`config.mk`:
```
export PLATFORM = asap7
export DESIGN_NAME = expmul_accum
export DESIGN_NICKNAME = d
export VERILOG_FILES = /design/src/rtl/expmul_accum.sv
export SDC_FILE = /design/constraint.sdc
export NUM_CORES = 1
export LEC_CHECK = 0
export ABC_AREA = 1
export BUFFER_PORTS_ARGS = -buffer_cell BUFx4_ASAP7_75t_R
export CAP_MARGIN = 20
export CELL_PAD_IN_SITES_DETAIL_PLACEMENT = 0
export CELL_PAD_IN_SITES_GLOBAL_PLACEMENT = 1
export CORE_MARGIN = 1
export CORE_UTILIZATION = 40
export CORNER = BC
export CTS_CLUSTER_SIZE = 8
export DETAILED_ROUTE_END_ITERATION = 16
export PLACE_DENSITY_LB_ADDON = 0.05
export SYNTH_ARGS = -nofsm -noshare
export SYNTH_HDL_FRONTEND = slang
export SYNTH_SLANG_ARGS = --single-unit
export TNS_END_PERCENT = 20
```
`constraint.sdc`:
```
# times in ps, capacitances in fF
create_clock -name clk -period 330 [get_ports clk]
set_clock_uncertainty 15 [all_clocks]
set_input_delay 16.5 -clock clk [delete_from_list [all_inputs] [get_ports clk]]
set_output_delay 16.5 -clock clk [all_outputs]
set_load 3 [all_outputs]
```
`src/rtl/expmul_accum.sv`:
```
// Row accumulator behind the expmul stage: sums rescaled and exp-weighted lanes
// per key, feeds the running value back upstream, and hands each finished row downstream.
module expmul_accum #(
  parameter int W        = 16,
  parameter int D        = 4,
  parameter int NUM_KEYS = 64
) (
  input  logic             clk,
  input  logic             rst,
  input  logic             vld_in,
  output logic             rdy_out,
  input  logic [D*W-1:0]   exp_o_in,
  input  logic [D*W-1:0]   exp_v_in,
  output logic [D*W-1:0]   o_star_prev_out,
  output logic             vld_out,
  input  logic             rdy_in,
  output logic [D*W-1:0]   o_out
);

  localparam int CW = (NUM_KEYS > 1) ? $clog2(NUM_KEYS) : 1;
  localparam logic [CW-1:0] LAST = CW'(NUM_KEYS - 1);

  typedef enum logic {ACCUM, DRAIN} state_t;

  state_t         state_q, state_d;
  logic [CW-1:0]  cnt_q, cnt_d;
  logic [D*W-1:0] acc_q, acc_d;
  logic [D*W-1:0] out_q, out_d;
  logic [D*W-1:0] sum;
  logic           accept;
  logic           emit;

  // Per-lane add at W+1 bits; an overflow shows up as the top two bits differing.
  generate
    for (genvar gi = 0; gi < D; gi++) begin : g_lane
      logic [W:0] wide;
      assign wide = {exp_o_in[gi*W+W-1], exp_o_in[gi*W +: W]}
                  + {exp_v_in[gi*W+W-1], exp_v_in[gi*W +: W]};
      assign sum[gi*W +: W] = (wide[W] != wide[W-1])
                            ? (wide[W] ? {1'b1, {(W-1){1'b0}}} : {1'b0, {(W-1){1'b1}}})
                            : wide[W-1:0];
    end
  endgenerate

  assign rdy_out         = !rst && ((state_q == ACCUM) || rdy_in);
  assign vld_out         = (state_q == DRAIN);
  assign o_out           = out_q;
  assign o_star_prev_out = (cnt_q == '0) ? '0 : acc_q;

  assign accept = vld_in && rdy_out;
  assign emit   = vld_out && rdy_in;

  always_comb begin
    state_d = state_q;
    cnt_d   = cnt_q;
    acc_d   = acc_q;
    out_d   = out_q;
    if (emit) begin
      state_d = ACCUM;
    end
    // A key accepted during DRAIN always coincides with an emit, so the
    // final-key branch below may re-enter DRAIN in that same cycle.
    if (accept) begin
      acc_d = sum;
      if (cnt_q == LAST) begin
        out_d   = sum;
        cnt_d   = '0;
        state_d = DRAIN;
      end else begin
        cnt_d = cnt_q + CW'(1);
      end
    end
  end

  always_ff @(posedge clk or posedge rst) begin
    if (rst) begin
      state_q <= ACCUM;
      cnt_q   <= '0;
      acc_q   <= '0;
      out_q   <= '0;
    end else begin
      state_q <= state_d;
      cnt_q   <= cnt_d;
      acc_q   <= acc_d;
      out_q   <= out_d;
    end
  end

endmodule

```
======== Word-level counts from Yosys, hierarchy flattened ========
Cells that the tools add are included.
storage, ports and cells
  flip-flop bits (word level) ............. 135
  output and inout port bits .............. 130
cells by class
  $add $sub $neg .......................... 5
  bitwise logic cells ..................... 1
  eq/ne operators ......................... 5
  multiplexer cells ....................... 13
  reduce and logical (&&, ||, !) cells .... 7
operator list
  operator                                                        number
  16-bit 2-to-1 mux                                               8
  16-bit by 16-bit adder with 17-bit output                       4
  64-bit 2-to-1 mux                                               1
  6-bit by 1-bit adder with 6-bit output (second input constant)  1
  6-bit equality test (second input constant)                     1
  6-bit logical NOT                                               1
  6-bit 2-to-1 mux                                                1
  1-bit inequality test                                           4
  1-bit logical AND                                               3
  1-bit 2-to-1 mux                                                3
  2-bit AND reduction                                             1
  1-bit logical NOT                                               1
  1-bit logical OR                                                1
  1-bit inverter                                                  1

======== Logic depth before layout (Yosys ltp) ========
Gate-level depths: netlist of the first run.
  depth after elaboration ................. 5
  depth in mapped cells ................... 15
  gate-level depth less buffers ........... 15

======== Least setup slack after synthesis of the first run ========
Ideal clock, no wire load.
  kind .................................... input-to-reg
  from .................................... input rst
  to ...................................... register cnt_q[3]
  stages .................................. 9
  slack ................................... -18.0 ps
  data arrival time ....................... 318.3 ps
  library setup time ...................... 14.7 ps
  path through ............................ INVx2 -> OA21x2 -> BUFx6f -> AND2x4 -> BUFx6f -> INVx2 -> BUFx6f -> OR4x1 -> XOR2x2
between the ends
  word-level cells in the longest chain between the ends .. 3
ends and longest elaborated chain
  what                                RTL line  text
  start, declared                     9         input logic rst,
  1-bit logical NOT (no source line)  --
  1-bit logical AND                   45        assign rdy_out = !rst && ((state_q == ACCUM) || rdy_in);
  named net rdy_out                   11        output logic rdy_out,
  1-bit logical AND                   50        assign accept = vld_in && rdy_out;
  end signal, assigned                83        cnt_q <= cnt_d;
  end, declared                       26        logic [CW-1:0] cnt_q, cnt_d;
The timed path passes the listed nets, and every way through them passes these cells.
A chain may end at the register's enable or synchronous reset.

======== Worst setup path in the final report of the first run ========
  from .................................... register cnt_q[0]
  to ...................................... output o_star_prev_out[3]
between the ends
  word-level cells in the longest chain between the ends .. 2
ends and longest elaborated chain
  what               RTL line  text
  6-bit logical NOT  48        assign o_star_prev_out = (cnt_q == '0) ? '0 : acc_q;
  64-bit 2-to-1 mux  48
  end, declared      14        output logic [D*W-1:0] o_star_prev_out,
Every way passes these cells.

==> impl_metrics.env, run 1 <==
export IMPL_status="finished, final reports clean"
export IMPL_maxCapViolCount=0
export IMPL_min_delay_start="exp_o_in[45]"
export IMPL_postCtsSetupRepairBufs=0
export IMPL_clkTransAtPathRegs_ps=12
export IMPL_finalHoldViolCount=0
export IMPL_maxSlewHeadroom_pct=25.1
export IMPL_grt_setup_unrepaired="false"
export IMPL_grt_pass1_vias=11272
export IMPL_r2r_start="vld_out"
export IMPL_wl_mm=3.60
export IMPL_die_area_um2=481
export IMPL_cts_root_buf="BUFx4"
export IMPL_ys_ff_latch=135
export IMPL_pwr_share_seq_pct=24.6
export IMPL_switchingPower_mw=1.02
export IMPL_yosys_area_top_type="DFFASRHQNx1"
export IMPL_crit_arrival_ps=251
export IMPL_hold_depth=6
export IMPL_synthSimpleGateAreaFrac_pct=25.4
export IMPL_cp_end_kind="output pin"
export IMPL_pwr_share_comb_pct=51.7
export IMPL_cts_buffers=17
export IMPL_powerDensity_mw_per_mm2=13300
export IMPL_switching_share_pct=37.5
export IMPL_grt_util_all_layers_pct=9.21
export IMPL_worstMarginPinSlew_ps=240
export IMPL_antenna_left=0
export IMPL_vias_per_cell=6.10
export IMPL_synth_area_um2=159
export IMPL_power_frac_clock_pct=23.7
export IMPL_synth_top_area_share_pct=32.2
export IMPL_avgSynthCellArea_um2=0.122
export IMPL_placed_area_um2=195
export IMPL_grt_pass1_wl_mm=5.71
export IMPL_clk_latency_ps=61
export IMPL_cts_path_max_buffers=2
export IMPL_yosysWarnings=1
export IMPL_num_vias=11715
export IMPL_synth_compound_area_share_pct=23.2
export IMPL_intPower_mw=1.69
export IMPL_synth_comb_area_leader="simple AND/OR/NAND/NOR gates"
export IMPL_period_minus_slack_ps=283
export IMPL_hp_class="in -> reg"
export IMPL_ir_worst_vdd_uv=3450
export IMPL_final_common_cell="BUFx4"
export IMPL_netlist_instances=1301
export IMPL_required_ps=299
export IMPL_fmax_mhz=3540
export IMPL_dp_hpwl_mm=2.93
export IMPL_timing_rr_end="o_out[50]"
export IMPL_fin_area_um2=204
export IMPL_num_io_pins=262
export IMPL_cts_tree="built"
export IMPL_timing_final_crit_share_pct=85.7
export IMPL_chipHeight_um=21.9
export IMPL_start_kind="register"
export IMPL_worstRegToRegCells=6
export IMPL_clock_sinks=135
export IMPL_setup_violations_final=0
export IMPL_numPortBuffers=261
export IMPL_synthDistinctLibCells=29
export IMPL_grt_start_max_net_pins=123
export IMPL_finalSetupTns_ps=0
export IMPL_grt_overflow=0
export IMPL_diodes=0
export IMPL_first_pass_iters=4
export IMPL_area_delta_synth_final_pct=28.1
export IMPL_drv_slew=0
export IMPL_drive_gt1_share_pct=38.5
export IMPL_initial_utilization_pct=40.6
export IMPL_gp_congestion=0.554
export IMPL_r2r_setup_slack_ps=59
export IMPL_power_leakage_nw=120
export IMPL_drc=0
export IMPL_whs_ps=2.11
export IMPL_crit_type="reg -> out"
export IMPL_synth_xor_area_share_pct=8.67
export IMPL_synthTopCellsByArea="DFFASRHQNx1, AOI21x1, NOR2x1, XOR2x2, INVx1"
export IMPL_cts_max_level=4
export IMPL_ys_seq_area_share_pct=32.2
export IMPL_final_cell_mix="BUFx4, INVx1, NOR2x1"
export IMPL_first_iter_violations=127
export IMPL_avgRoutedWirePerCell_um=1.87
export IMPL_fin_nets=1902
export IMPL_core_um2=392
export IMPL_fp_row_count=73
export IMPL_synthAdderAreaFrac_pct=1.27
export IMPL_cp_max_fo=34
export IMPL_die_w_um=21.9
export IMPL_worst_hold_path_endpoint="o_out[45]"
worst max-delay path, cell delays in order (launching register included):
cell and delay (ps):
DFFASRHQNx1 56, NAND2x1 11, OR5x1 33, BUFx3 34
AND2x2 28, BUFx4 20
what timing repair did:
item                       in CTS  in global routing
gates resized for setup         0                  0
hold endpoints to repair       57                  1
hold buffers                   52                  2
setup endpoints to repair       0                  0
final cells by class:
class | count | area, µm²
clock buffers | 22 | 4.32
clock inverters | 10 | 0.802
fillers | 2295 | 188
inverters | 231 | 10.2
multi-input cells | 893 | 93.2
flip-flops and latches | 135 | 51.2
well taps | 146 | 4.26
tie cells | 135 | 5.90
repair buffers | 349 | 33.8
cells by family (layout without fill, tap and decap cells):
kind of cell / count (synthesis) / count (layout)
AND/OR/NAND/NOR: 454 / 454
XOR/XNOR: 86 / 86
flip-flops: 135 / 135
AO/OA/AOI/OAI: 342 / 342
buffers and inverters: 272 / 612
adder cells (fa/ha/maj): 11 / 11
other: 1 / 135
cells in the mapped netlist:
master       count
AND2x2         113
AND2x4           2
AND3x1          15
AO21x1          68
AO21x2          19
AO32x1           1
AOI21x1        160
BUFx12f          3
BUFx2           20
BUFx3            8
BUFx6f          10
DFFASRHQNx1    135
FAx1             8
INVx1          228
INVx2            2
INVx6            1
MAJx2            3
NAND2x1         98
NAND3x1          7
NOR2x1         189
NOR2x2           1
OA21x2          48
OAI21x1         46
OR2x2           27
OR4x1            1
OR5x1            1
TIEHIx1          1
XNOR2x2         22
XOR2x2          64
per-layer routing:
| layer | track usage [%] | wire length (µm) | vias up | share of wire (%) |
|---|---|---|---|---|
| M7 | 0 | 0 | - | 0 |
| M6 | 0 | 0 | 0 | 0 |
| M5 | 2.43 | 127 | 0 | 3.5 |
| M4 | 3.11 | 275 | 160 | 7.6 |
| M3 | 18.5 | 1740 | 471 | 48 |
| M2 | 20.9 | 1450 | 6298 | 40 |
| M1 | - | - | 4786 | - |
through the flow:
stage	utilization (%)	instances	power [mW]	worst slack, ps
floorplan	-	1435	1.67	16.4
global placement	49.7	1835	2.07	8.07
detailed placement	49.7	1835	2.07	2.01
CTS	52.0	1919	2.73	44.5
global route	52.0	1921	2.81	36.6
finish	52.0	1921	2.71	47.3
state kept, by name, indices dropped and copies added (netlist names):
register,cells
cnt_q,6
vld_out,1
o_out,64
acc_q,64
how the worst max path moves through the flow:
stage / startpoint / endpoint / slack (ps) / cells past startpoint
after global routing: cnt_q[0] / o_star_prev_out[4] / 37 / 5
after CTS: cnt_q[0] / o_star_prev_out[4] / 45 / 5
after detailed placement: exp_o_in[23] / o_out[18] / 2 / 16
after floorplan: exp_v_in[28] / acc_q[17] / 16 / 13
after global placement: exp_v_in[44] / o_out[33] / 8 / 13
final: cnt_q[0] / o_star_prev_out[3] / 47 / 5
power groups by stage:
stage | combinational, mW | clock, mW | sequential, mW
after global routing | 1.47 | 0.674 | 0.672
after global placement | 1.39 | 0 | 0.677
after floorplan | 0.992 | 0 | 0.674
final | 1.40 | 0.642 | 0.667
after CTS | 1.41 | 0.653 | 0.667
after detailed placement | 1.39 | 0 | 0.677
(Power assumes the default switching activity.)
==> inputs of run 2 (changes only) <==
CELL_PAD_IN_SITES_DETAIL_PLACEMENT = unset   (was 0)
CELL_PAD_IN_SITES_GLOBAL_PLACEMENT = unset   (was 1)
CORE_UTILIZATION = 51   (was 40)
==> run 2 against run 1 <==
Non-clock buffer count shrank 9; wire length decreased by 7.2%; first-iteration DRC count is 28% higher; fmax is 1.6% lower; highest routed layer is now M6.
==> impl_metrics.env, run 2 (synthesis gave the netlist of run 1 again) <==
export IMPL_grt_pass1_vias=11431
export IMPL_cts_hold_buf=52
export IMPL_initial_utilization_pct=51.5
export IMPL_maxSlewHeadroom_pct=37.3
export IMPL_required_ps=299
export IMPL_vias_per_cell=6.26
export IMPL_setup_violations_final=0
export IMPL_clkTransAtPathRegs_ps=13
export IMPL_grt_start_max_net_pins=67
export IMPL_cts_path_max_buffers=2
export IMPL_num_vias=11868
export IMPL_powerDensity_mw_per_mm2=13300
export IMPL_grt_pass1_wl_mm=5.41
export IMPL_hp_class="in -> reg"
export IMPL_die_w_um=19.7
export IMPL_cts_root_buf="BUFx4"
export IMPL_drv_slew=0
export IMPL_post_place_ws_ps=3.78
export IMPL_wl_mm=3.34
export IMPL_worst_slack_ps=42.6
export IMPL_p_total_mw=2.69
export IMPL_ir_worst_vdd_uv=4820
export IMPL_area_delta_synth_final_pct=27.3
export IMPL_cp_end_kind="output pin"
export IMPL_antenna_left=0
export IMPL_die_area_um2=386
export IMPL_clk_latency_ps=65
export IMPL_period_minus_slack_ps=287
export IMPL_postCtsSetupRepairBufs=0
export IMPL_drc=0
export IMPL_grt_overflow=0
export IMPL_final_common_cell="BUFx4"
export IMPL_fp_row_count=65
export IMPL_post_cts_resized=0
export IMPL_cts_buffers=17
export IMPL_fin_nets=1893
export IMPL_status="finished, final reports clean"
export IMPL_cts_max_level=4
export IMPL_clock_sinks=135
export IMPL_first_pass_iters=4
export IMPL_maxCapViolCount=0
export IMPL_grt_setup_unrepaired="false"
export IMPL_final_cell_mix="BUFx4, INVx1, NOR2x1"
export IMPL_multiInputGateArea_um2=93.2
export IMPL_finalSetupTns_ps=0
export IMPL_timing_final_crit_share_pct=87.1
export IMPL_whs_ps=1.63
export IMPL_final_util_pct=65.5
export IMPL_gp_congestion=0.579
export IMPL_num_io_pins=262
export IMPL_first_iter_violations=163
export IMPL_chipHeight_um=19.7
export IMPL_drive_gt1_share_pct=38.2
export IMPL_grt_util_all_layers_pct=10.8
export IMPL_avgRoutedWirePerCell_um=1.76
export IMPL_worstMarginPinSlew_ps=201
export IMPL_finalHoldViolCount=0
export IMPL_seq_area_um2=51.2
export IMPL_numPortBuffers=261
export IMPL_core_um2=309
export IMPL_nFillCells=1760
export IMPL_r2r_setup_slack_ps=65
export IMPL_cts_tree="built"
export IMPL_crit_type="reg -> out"
export IMPL_start_kind="register"
export IMPL_power_leakage_nw=119
export IMPL_fmax_mhz=3480
export IMPL_diodes=0
export IMPL_crit_arrival_ps=256
export IMPL_cp_max_fo=40
export IMPL_dp_hpwl_mm=2.71
## run 2: changes by cell type in the layout (fill, tap and decap cells not counted)
| cell | before | now |
|---|---|---|
| INVx5 | 1 | 6 |
| BUFx6f | 5 | 2 |
| CKINVDCx5p33 | 0 | 1 |
| BUFx8 | 1 | 2 |
| BUFx3 | 29 | 20 |
| INVx4 | 3 | 2 |
| BUFx2 | 55 | 58 |
| BUFx12 | 3 | 1 |
| INVx3 | 7 | 3 |
## run 2: cell type report
cell class | instances | share of cell area, %
sequential | 135 | 25.3
tap | 130 | 1.87
tie | 135 | 2.92
clock inverter | 11 | 0.620
multi-input combinational | 893 | 46.0
timing repair buffer | 340 | 16.2
inverter | 231 | 5.05
clock buffer | 21 | 1.99
## run 2: critical path, cell delays in order (launching register included)
cell	delay, ps
DFFASRHQNx1	55
NAND2x1	12
OR5x1	33
BUFx3	36
AND2x2	29
BUFx4	20
## run 2: path summary, 6_finish.rpt
kind                            cells after the start                   to          from
worst max-delay path                                5  o_star_prev_out[41]      cnt_q[1]
worst min-delay path                                5            o_out[59]  exp_o_in[59]
worst max register to register                      7            o_out[43]      cnt_q[1]
worst min register to register                      3            acc_q[43]     acc_q[43]
max in group asynchronous                           7            o_out[29]           rst
min in group asynchronous                           7            acc_q[51]           rst
## run 2: metrics by stage
stage	cell area, µm²	cells
4_1_cts	202	1891
6_report	202	1896
2_1_floorplan	165	1435
3_5_place_dp	193	1807
3_3_place_gp	193	1807
5_1_grt	202	1896
## run 2: routing by layer
layer | up-vias | global-route usage, % | wire length (µm)
M2 | 6334 | 23.9 | 1210
M6 | 0 | 0 | 2
M1 | 4768 | - | -
M4 | 167 | 3.67 | 343
M5 | 4 | 2.93 | 132
M7 | - | 0 | 0
M3 | 595 | 22.1 | 1650
## run 2: where the power goes
group	switching, mW	internal (mW)
Combinational	0.710	0.681
Clock	0.274	0.361
Sequential	0.0433	0.623
Total	1.03	1.67
==> inputs of run 3 (changes only) <==
CELL_PAD_IN_SITES_DETAIL_PLACEMENT = 0   (was unset)
CELL_PAD_IN_SITES_GLOBAL_PLACEMENT = 2   (was unset)
CORE_UTILIZATION = 33   (was 51)
CTS_BUF_LIST = BUFx8_ASAP7_75t_R   (was unset)
==> run 3 against run 2 <==
Count of clock-buffer cells in the layout down 2; critical path depth up 2; core utilization decreased by 24 points; global-route usage decreased by 2.5 points; via count decreased by 2.6%; largest power group unchanged; register-to-register slack worse by 23 ps; power down 3.4%; critical path type is now reg -> reg; worst hold slack improved by 0.17 ps; combinational power about the same; sequential power is essentially flat.
==> impl_metrics.env, run 3 (synthesis gave the netlist of run 1 again) <==
export IMPL_status="finished, final reports clean"
export IMPL_grt_overflow=0
export IMPL_vias_per_cell=6.08
export IMPL_final_cell_count_no_fill=1902
export IMPL_dp_cells=1861
export IMPL_grt_pass1_vias=11166
export IMPL_area_delta_synth_final_pct=26.6
export IMPL_worstMarginPinSlew_ps=107
export IMPL_first_pass_iters=3
export IMPL_diodes=0
export IMPL_first_iter_violations=150
export IMPL_cts_buffers=17
export IMPL_cts_max_level=4
export IMPL_numPortBuffers=261
export IMPL_grt_start_max_net_pins=136
export IMPL_core_um2=479
export IMPL_gp_congestion=0.527
export IMPL_dp_hpwl_mm=3.13
export IMPL_p_total_mw=2.60
export IMPL_maxSlewHeadroom_pct=66.5
export IMPL_grt_util_all_layers_pct=8.23
export IMPL_cts_root_buf="BUFx8"
export IMPL_final_common_cell="BUFx4"
export IMPL_timing_final_crit_share_pct=87.5
export IMPL_initial_utilization_pct=33.2
export IMPL_clock_sinks=135
export IMPL_hp_class="in -> reg"
export IMPL_powerDensity_mw_per_mm2=12900
export IMPL_ir_worst_vdd_uv=5480
export IMPL_cts_tree="built"
export IMPL_chipHeight_um=24.0
export IMPL_power_leakage_nw=118
export IMPL_wl_mm=3.83
export IMPL_fmax_mhz=3460
export IMPL_fp_row_count=81
export IMPL_cts_path_max_buffers=2
export IMPL_finalHoldViolCount=0
export IMPL_num_vias=11558
export IMPL_clk_latency_ps=50
export IMPL_start_kind="register"
export IMPL_drc=0
export IMPL_maxCapViolCount=0
export IMPL_period_minus_slack_ps=289
export IMPL_grt_pass1_wl_mm=6.04
export IMPL_cp_max_fo=52
export IMPL_worst_slack_ps=41.2
export IMPL_clkTransAtPathRegs_ps=12
export IMPL_antenna_left=0
export IMPL_die_w_um=24.0
export IMPL_final_cell_mix="BUFx4, INVx1, NOR2x1"
export IMPL_whs_ps=1.80
export IMPL_avgRoutedWirePerCell_um=2.01
export IMPL_fin_nets=1868
export IMPL_setup_violations_final=0
export IMPL_die_area_um2=574
export IMPL_crit_type="reg -> reg"
export IMPL_cp_end_kind="register"
export IMPL_required_ps=349
export IMPL_drv_slew=0
export IMPL_post_place_ws_ps=3.77
export IMPL_drive_gt1_share_pct=37.2
export IMPL_finalSetupTns_ps=0
export IMPL_grt_setup_unrepaired="false"
export IMPL_num_io_pins=262
export IMPL_crit_arrival_ps=308
==> run 3: path summary, 6_finish.rpt <==
check	end	slack, ps	start	cells after the start
worst min register to register	acc_q[40]	32	acc_q[40]	3
max in group asynchronous	acc_q[44]	209	rst	6
worst min-delay path	o_out[62]	2	exp_o_in[62]	5
worst max register to register	o_out[36]	41	cnt_q[1]	7
worst max-delay path	o_out[36]	41	cnt_q[1]	7
min in group asynchronous	cnt_q[1]	8	rst	5
==> run 3: through the flow <==
stage | instance area (µm²) | util (%)
CTS | 201 | 41.9
finish | 201 | 42.0
global placement | 196 | 40.9
detailed placement | 196 | 40.9
global route | 201 | 42.0
floorplan | 165 | -
==> run 3: routing by layer <==
layer,global-route usage (%),wire length [µm],up-vias
M7,0,0,-
M6,0,0,0
M5,2.09,138,0
M4,2.68,230,152
M3,16.1,1810,474
M2,19.5,1660,6214
M1,-,-,4718
==> run 3: timing repair <==
| action | 4_1_cts | 5_1_grt |
|---|---|---|
| endpoints found under the hold margin | 5 | 63 |
| setup buffers | 0 | 0 |
| endpoints found under the setup margin | 0 | 0 |
| hold buffers | 7 | 2 |
| resized for setup | 0 | 0 |
==> run 3: area by class of cell <==
class	count	area, µm²
Clock buffer	19	3.32
Clock inverter	12	0.948
Fill cell	2624	278
Inverter	231	10.2
Multi-Input combinational cell	893	93.2
Sequential cell	135	51.2
Tap cell	162	4.72
Tie cell	135	5.90
Timing Repair Buffer	315	31.8
==> run 3: where the power goes <==
part | leakage [nW] | switching [mW] | internal, mW | total (mW)
clock | 3.56 | 0.254 | 0.278 | 0.532
sequential | 14.8 | 0.0426 | 0.623 | 0.665
combinational | 99.6 | 0.716 | 0.688 | 1.40
==> run 3: critical path: stages, from the launching register on <==
cell and delay [ps]:
DFFASRHQNx1 56, NOR2x2 14, AND3x1 22, AND3x1 44, AND2x4 37, INVx6 32
NOR2x1 14, AO21x2 14
